### src/rtl/alu_rr_arbiter.sv
// Round-robin arbiter sharing one 8-bit ALU between NREQ requesters.
// Single registered result slot, tagged with the winning requester id.
module alu_rr_arbiter #(
  parameter int NREQ = 4,
  parameter int IDW  = 2
) (
  input  logic              clk,
  input  logic              rst_n,
  input  logic [NREQ-1:0]   req_valid,
  input  logic [3*NREQ-1:0] req_opc,
  input  logic [8*NREQ-1:0] req_a,
  input  logic [8*NREQ-1:0] req_b,
  output logic [NREQ-1:0]   req_ready,
  output logic              res_valid,
  input  logic              res_ready,
  output logic [7:0]        res_data,
  output logic [IDW-1:0]    res_id,
  output logic              res_zero
);

  typedef enum logic {EMPTY, FULL} state_t;

  state_t         state_q, state_d;
  logic [7:0]     data_q, data_d;
  logic [IDW-1:0] id_q, id_d;
  logic           zero_q, zero_d;
  logic [IDW-1:0] ptr_q, ptr_d;

  logic [NREQ-1:0] gnt;
  logic [IDW-1:0]  gid;
  logic            found;
  logic            slot_free;
  logic            accept;
  logic [2:0]      opc;
  logic [7:0]      a, b;
  logic [7:0]      alu;

  assign slot_free = (state_q == EMPTY) | res_ready;

  // Rotating priority search: ptr..NREQ-1 first, then 0..ptr-1.
  always_comb begin
    gnt   = '0;
    gid   = '0;
    found = 1'b0;
    for (int i = 0; i < NREQ; i++) begin
      if (!found && i >= int'(ptr_q) && req_valid[i]) begin
        found  = 1'b1;
        gnt[i] = 1'b1;
        gid    = IDW'(i);
      end
    end
    for (int i = 0; i < NREQ; i++) begin
      if (!found && i < int'(ptr_q) && req_valid[i]) begin
        found  = 1'b1;
        gnt[i] = 1'b1;
        gid    = IDW'(i);
      end
    end
  end

  assign req_ready = (slot_free && rst_n) ? gnt : '0;
  assign accept    = |req_ready;

  // Operand mux driven by the one-hot grant.
  always_comb begin
    opc = '0;
    a   = '0;
    b   = '0;
    for (int i = 0; i < NREQ; i++) begin
      if (gnt[i]) begin
        opc = req_opc[3*i +: 3];
        a   = req_a[8*i +: 8];
        b   = req_b[8*i +: 8];
      end
    end
  end

  // ALU: low two opcode bits pick the op, bit 2 inverts.
  always_comb begin
    alu = '0;
    unique case (opc[1:0])
      2'd0: alu = a + b;
      2'd1: alu = a - b;
      2'd2: alu = a & b;
      2'd3: alu = a | b;
      default: alu = '0;
    endcase
    if (opc[2]) alu = ~alu;
  end

  // Slot FSM and result/pointer next-state.
  always_comb begin
    state_d = state_q;
    data_d  = data_q;
    id_d    = id_q;
    zero_d  = zero_q;
    ptr_d   = ptr_q;
    unique case (state_q)
      EMPTY: if (accept) state_d = FULL;
      FULL: begin
        if (accept)         state_d = FULL;
        else if (res_ready) state_d = EMPTY;
      end
      default: state_d = EMPTY;
    endcase
    if (accept) begin
      data_d = alu;
      id_d   = gid;
      zero_d = (alu == 8'h00);
      if (int'(gid) == NREQ - 1) ptr_d = '0;
      else                       ptr_d = gid + 1'b1;
    end
  end

  // State and result registers.
  always_ff @(posedge clk or negedge rst_n) begin
    if (!rst_n) begin
      state_q <= EMPTY;
      data_q  <= '0;
      id_q    <= '0;
      zero_q  <= 1'b0;
      ptr_q   <= '0;
    end else begin
      state_q <= state_d;
      data_q  <= data_d;
      id_q    <= id_d;
      zero_q  <= zero_d;
      ptr_q   <= ptr_d;
    end
  end

  assign res_valid = (state_q == FULL);
  assign res_data  = data_q;
  assign res_id    = id_q;
  assign res_zero  = zero_q;

endmodule

### config.mk
export PLATFORM = asap7
export DESIGN_NAME = alu_rr_arbiter
export DESIGN_NICKNAME = d
export VERILOG_FILES = /design/src/rtl/alu_rr_arbiter.sv
export SDC_FILE = /design/constraint.sdc
export NUM_CORES = 1
export LEC_CHECK = 0
export ABC_AREA = 0
export ABC_CLOCK_PERIOD_IN_PS = 1290
export BUFFER_PORTS_ARGS = -buffer_cell BUFx2_ASAP7_75t_R
export CAP_MARGIN = 25
export CORE_MARGIN = 1
export CORE_UTILIZATION = 40
export CORNER = TC
export DETAILED_ROUTE_END_ITERATION = 7
export PLACE_DENSITY_LB_ADDON = 0.2
export RECOVER_POWER = 50
export SLEW_MARGIN = 15
export SYNTH_ARGS = -nofsm -noshare
export SYNTH_HDL_FRONTEND = slang
export SYNTH_SLANG_ARGS = --single-unit
### constraint.sdc
# times in ps, capacitances in fF
create_clock -name clk -period 1290 [get_ports clk]
set_clock_uncertainty 5 [all_clocks]
set_input_delay 387 -clock clk [delete_from_list [all_inputs] [get_ports clk]]
set_output_delay 387 -clock clk [all_outputs]
set_load 5 [all_outputs]
# Word-level counts from Yosys, hierarchy flattened
# Cells that the tools add are included.
# totals
in_bits	83
ff_bits	14
# classes
n_reduce_logical	22
muxes	38
addsub	3
n_bitwise	5
eq_ne	4
magnitude_cmp	6
# ops
cell	n
$mux 8	9
$pmux 8 s4	1
$mux 1	16
$logic_and 1x1->1	13
$mux 2	6
$mux 3	4
$add 8x8->8	1
$and 8x8->8	1
$logic_not 8->1	1
$not 8->8	1
$or 8x8->8	1
$sub 8x8->8	1
$logic_not 1->1	6
$eq 2x1->1 const B	2
$eq 2x2->1 const B	2
$ge 1x2->1 const A	2
$lt 1x2->1 const A	2
$mux 4	1
$reduce_or 4->1	1
$add 2x1->2 const B	1
$ge 2x2->1 const A	1
$logic_not 2->1	1
$lt 2x2->1 const A	1
$pmux 1 s2	1
other kinds (2)	2

# Longest topological paths before layout
# logic_depth
depth_word	33
mapped_depth	20

# Worst setup path before layout
# No wires, ideal clock.
# synth_path
path_kind	input-to-output
from	input port req_valid[3]
to	output port req_ready[0]
setup_slack_ps	335.7
required_ps	898.0
arrival_ps	562.3
cell_stages	6
cell_sequence	BUFx3 AOI211x1 OA31x2 BUFx3 BUFx2 AND2x2
# synth_between
elab_chain_cells	7
# synth_rtl
item	line	text
start: declaration	9	input logic [NREQ-1:0] req_valid,
$logic_and 1x1->1	46	if (!found && i >= int'(ptr_q) && req_valid[i]) begin
$mux 1	46	
$logic_not 1->1	53	if (!found && i < int'(ptr_q) && req_valid[i]) begin
$logic_and 1x1->1 (2 in series)	53	
$mux 1	53	
$mux 4	61	assign req_ready = (slot_free && rst_n) ? gnt : '0;
end: declaration	13	output logic [NREQ-1:0] req_ready,
# No other way between the ends.

# Final worst setup path
# layout_path
from	input port req_valid[2]
to	register zero_q, in the netlist res_zero
# layout_between
elab_chain_cells	24
elab_cells_between_ends	47
cone_classes	add/sub (2); eq/ne (3); mux (24); bitwise (3); reduce/logical (15)
# layout_rtl
item	line	text
$logic_and 1x1->1	46	
$mux 1	46	
$logic_not 1->1	46	
$logic_and 1x1->1	46	
$mux 1	46	
$logic_not 1->1	53	
$logic_and 1x1->1 (2 in series)	53	
$mux 1	53	
(+5 left out)	-	
$logic_and 1x1->1 (2 in series)	53	
$mux 1	53	
$mux 8 / $mux 3 (equally long branches) (2 in series)	70	if (gnt[i]) begin
$sub 8x8->8, or another cell as far along	83	2'd1: alu = a - b;
$pmux 8 s4	81	unique case (opc[1:0])
$not 8->8	88	if (opc[2]) alu = ~alu;
$mux 8	88	
$logic_not 8->1	109	zero_d = (alu == 8'h00);
end signal: assignment	127	zero_q <= zero_d;
end: declaration	26	logic zero_q, zero_d;
# Parallel ways exist; a longest one is shown, timed or not.
# A chain may end at the register's enable or synchronous reset.

==> impl_metrics.ini <==
[outcome]
status = completed

[finish]
fin_area_um2 = 47.9
nets = 515
drive_gt1_frac = 0.510
syn2layout_area_growth_pct = 18.8
insertedDiodeCount = 0
fillers = 557

[worst_hold_path]
min_path_type = flop to flop

[floorplan]
start_util = 0.415
die_area_um2 = 145
fp.dieH_um = 12.0
rows = 36
die_w_um = 12.0
core_area_um2 = 97.1
num_io_pins = 99

[worst_setup_path]
startpoint_type = input pin
crit_path_max_incr_delay_ps = 64
cp.arrival_ps = 1015
timing_worst_setup_path_type = input pin to flop
r2r_setup_slack_ps = 539
rr_endpoint = res_zero$_DFFE_PN0P_
r2r_start = ptr_q[0]$_DFFE_PN0P_
crit_path_end = res_zero$_DFFE_PN0P_
crit_slowest_cell = OA31x2
crit_top_cell = XNOR2x2
r2r_cells = 17
crit_fanout = 25
required_ps = 1312
critPathCaptureType = flop
crit_start = req_valid[2]
cp_cell_sequence = BUFx2, AOI211x1, OA31x2, NAND2x1, AND4x1, BUFx3, AO21x1, XNOR2x2, FAx1, INVx1, FAx1, XNOR2x2, XNOR2x2, AO21x1, XNOR2x2, AND4x1, AND3x1, AND4x1, AO221x2

[route]
route.detailed.drc = 0
wl_per_cell_um = 2.00
via_per_inst = 7.08
dr_total_vias = 3545
drt-total-wl_um = 1000
drtIter0Drc = 46
antenna_left = 0
drt_pass1_iterations = 3

[sta]
period_needed_ps = 993
finalHoldViolCount = 0
fmax_mhz = 1010
tns_ps = 0
tightest_slew_ps = 155
drv_slew = 0
rsz0062_at_grt = false
relSlewSlack = 0.516
finalCritPeriodShare = 0.770
setup-violations-final = 0

[global_route]
grt_pass1_vias = 3505
track_usage = 0.0816
grt_overflow = 0
grt_max_degree = 26
grt_pass1_wl_um = 1590

[clock_network]
root_buffer = BUFx2
insertion_delay_ps = 44
ctsHoldBuffers = 0
path_clk_slew_ps = 28
h-tree-depth = 1
cts_inserted_buffers = 3
cts_sinks = 14
cts_tree = done
cts_setup_buffers = 0
clk_path_buf_depth = 2
post_cts_resized = 0

[power_and_ir_drop]
finalPower_uw = 235
leakagePower_uw = 0.0353
peakVddDrop_mv = 1.70
power_density_nw_per_um2 = 4920

[place]
dp.final_hpwl_um = 843
place_congestion = 0.558
place.port_buffers = 98
placed_area_um2 = 47.5

[logic_synthesis]
synth_cells = 341
synth_seq_area_share = 0.132
synth_cell_types = 43
syn_area_per_cell_um2 = 0.118
netlist_area_um2 = 40.3
ys_warn_count = 1
synth-seq-cells = 14

[flow_run]
cap_violations = 0
-- critical path, delay by kind of cell --
| family | cells | cell delay [ps] |
|---|---|---|
| AND/OR/NAND/NOR | 5 | 143 |
| XOR/XNOR | 4 | 139 |
| adder cells (fa/ha/maj) | 2 | 55 |
| AO/OA/AOI/OAI | 5 | 177 |
| buffers and inverters | 3 | 107 |
-- worst min-delay path by stage --
stage	from	endpoint	slack (ps)	cells past startpoint
global route	res_data[0]$_DFFE_PN0P_	res_data[0]$_DFFE_PN0P_	53	1
global placement	res_data[0]$_DFFE_PN0P_	res_data[0]$_DFFE_PN0P_	54	1
finish	res_data[0]$_DFFE_PN0P_	res_data[0]$_DFFE_PN0P_	52	1
floorplan	res_data[0]$_DFFE_PN0P_	res_data[0]$_DFFE_PN0P_	51	1
CTS	res_data[0]$_DFFE_PN0P_	res_data[0]$_DFFE_PN0P_	53	1
detailed placement	res_data[0]$_DFFE_PN0P_	res_data[0]$_DFFE_PN0P_	54	1
-- where the power goes --
group / total, uW / internal (uW) / switching [uW]
Combinational: 201 / 100 / 101
Sequential: 24.6 / 19.5 / 5.08
Clock: 9.52 / 4.98 / 4.54
Total: 235 / 125 / 111
-- area by class of cell --
| class | instances | area, um^2 | area share |
|---|---|---|---|
| Clock buffer | 4 | 0.394 | 0.00823 |
| Timing Repair Buffer | 99 | 7.23 | 0.151 |
| Multi-Input combinational cell | 273 | 31.1 | 0.650 |
| Tie cell | 14 | 0.612 | 0.0128 |
| Tap cell | 72 | 2.10 | 0.0439 |
| Sequential cell | 14 | 5.31 | 0.111 |
| Inverter | 25 | 1.12 | 0.0235 |
-- metal layers --
metal | global-route usage | routed length, um | vias up
M1 | - | - | 1399
M2 | 0.174 | 378 | 1870
M3 | 0.163 | 468 | 203
M4 | 0.0236 | 79 | 73
M5 | 0.0373 | 76 | 0
M6 | 0 | 0 | 0
M7 | 0 | 0 | -
-- layout by cell type (no fill, tap or decap), types with 4 or more instances in the layout --
cell type,instances
TIEHIx1,14
BUFx2,101
AO211x2,4
AOI21x1,15
AO222x2,10
NOR3x1,5
AO21x1,39
AO221x1,5
NAND2x1,24
MAJx2,8
OA31x2,4
AND4x1,10
OAI21x1,7
OR3x1,8
DFFASRHQNx1,14
NOR2x1,16
AND2x2,35
INVx1,23
AND3x1,5
OR4x1,10
OA21x2,11
XNOR2x2,17
OA211x2,15
-- through the flow --
stage / utilization / hold WS (ps) / instances / setup WS (ps)
3_5_place_dp: 0.489 / 53.8 / 497 / 248
3_3_place_gp: 0.489 / 54.3 / 497 / 257
2_1_floorplan: - / 51.0 / 354 / 336
4_1_cts: 0.493 / 52.6 / 501 / 298
5_1_grt: 0.493 / 53.2 / 501 / 273
6_report: 0.493 / 52.0 / 501 / 297
-- state kept, by name, summed over array words and instances (netlist names) --
register,count
ptr_q,2
res_data,8
res_id,2
res_valid,1
res_zero,1
-- cell families after synthesis --
logic type | share of synthesized area
other | 0.00109
AOI/OAI and AO/OA | 0.359
xor gates and xnor gates | 0.0840
adders and majority gates | 0.0362
buffers and inverters | 0.0952
and+or+nand+nor | 0.293
DFF | 0.132
-- synthesized netlist by cell type (all sizes together) --
master / count / area [um^2]
AO222: 10 / 1.75
AO32: 3 / 0.350
FA: 2 / 0.408
NOR3: 5 / 0.802
AOI211: 1 / 0.175
INV: 25 / 1.12
NOR2: 17 / 1.55
OAI21: 7 / 0.816
OR4: 11 / 1.14
BUF: 28 / 2.71
AND2: 36 / 3.21
OA21: 11 / 1.12
TIEHI: 1 / 0.0437
OR5: 2 / 0.233
AO21: 39 / 3.41
OR3: 8 / 0.700
OR2: 2 / 0.175
AO22: 3 / 0.394
AND5: 1 / 0.117
AO31: 1 / 0.233
MAJ: 8 / 1.05
OA211: 15 / 1.75
OA31: 4 / 0.875
AOI21: 15 / 1.75
AO221: 6 / 0.889
AND4: 10 / 1.02
AND3: 5 / 0.437
DFFASRHQN: 14 / 5.31
NAND2: 24 / 2.10
AO211: 4 / 0.933
NAND3: 2 / 0.321
XOR2: 3 / 0.481
XNOR2: 18 / 2.90
No activity file was read; power rests on OpenSTA's default activity.
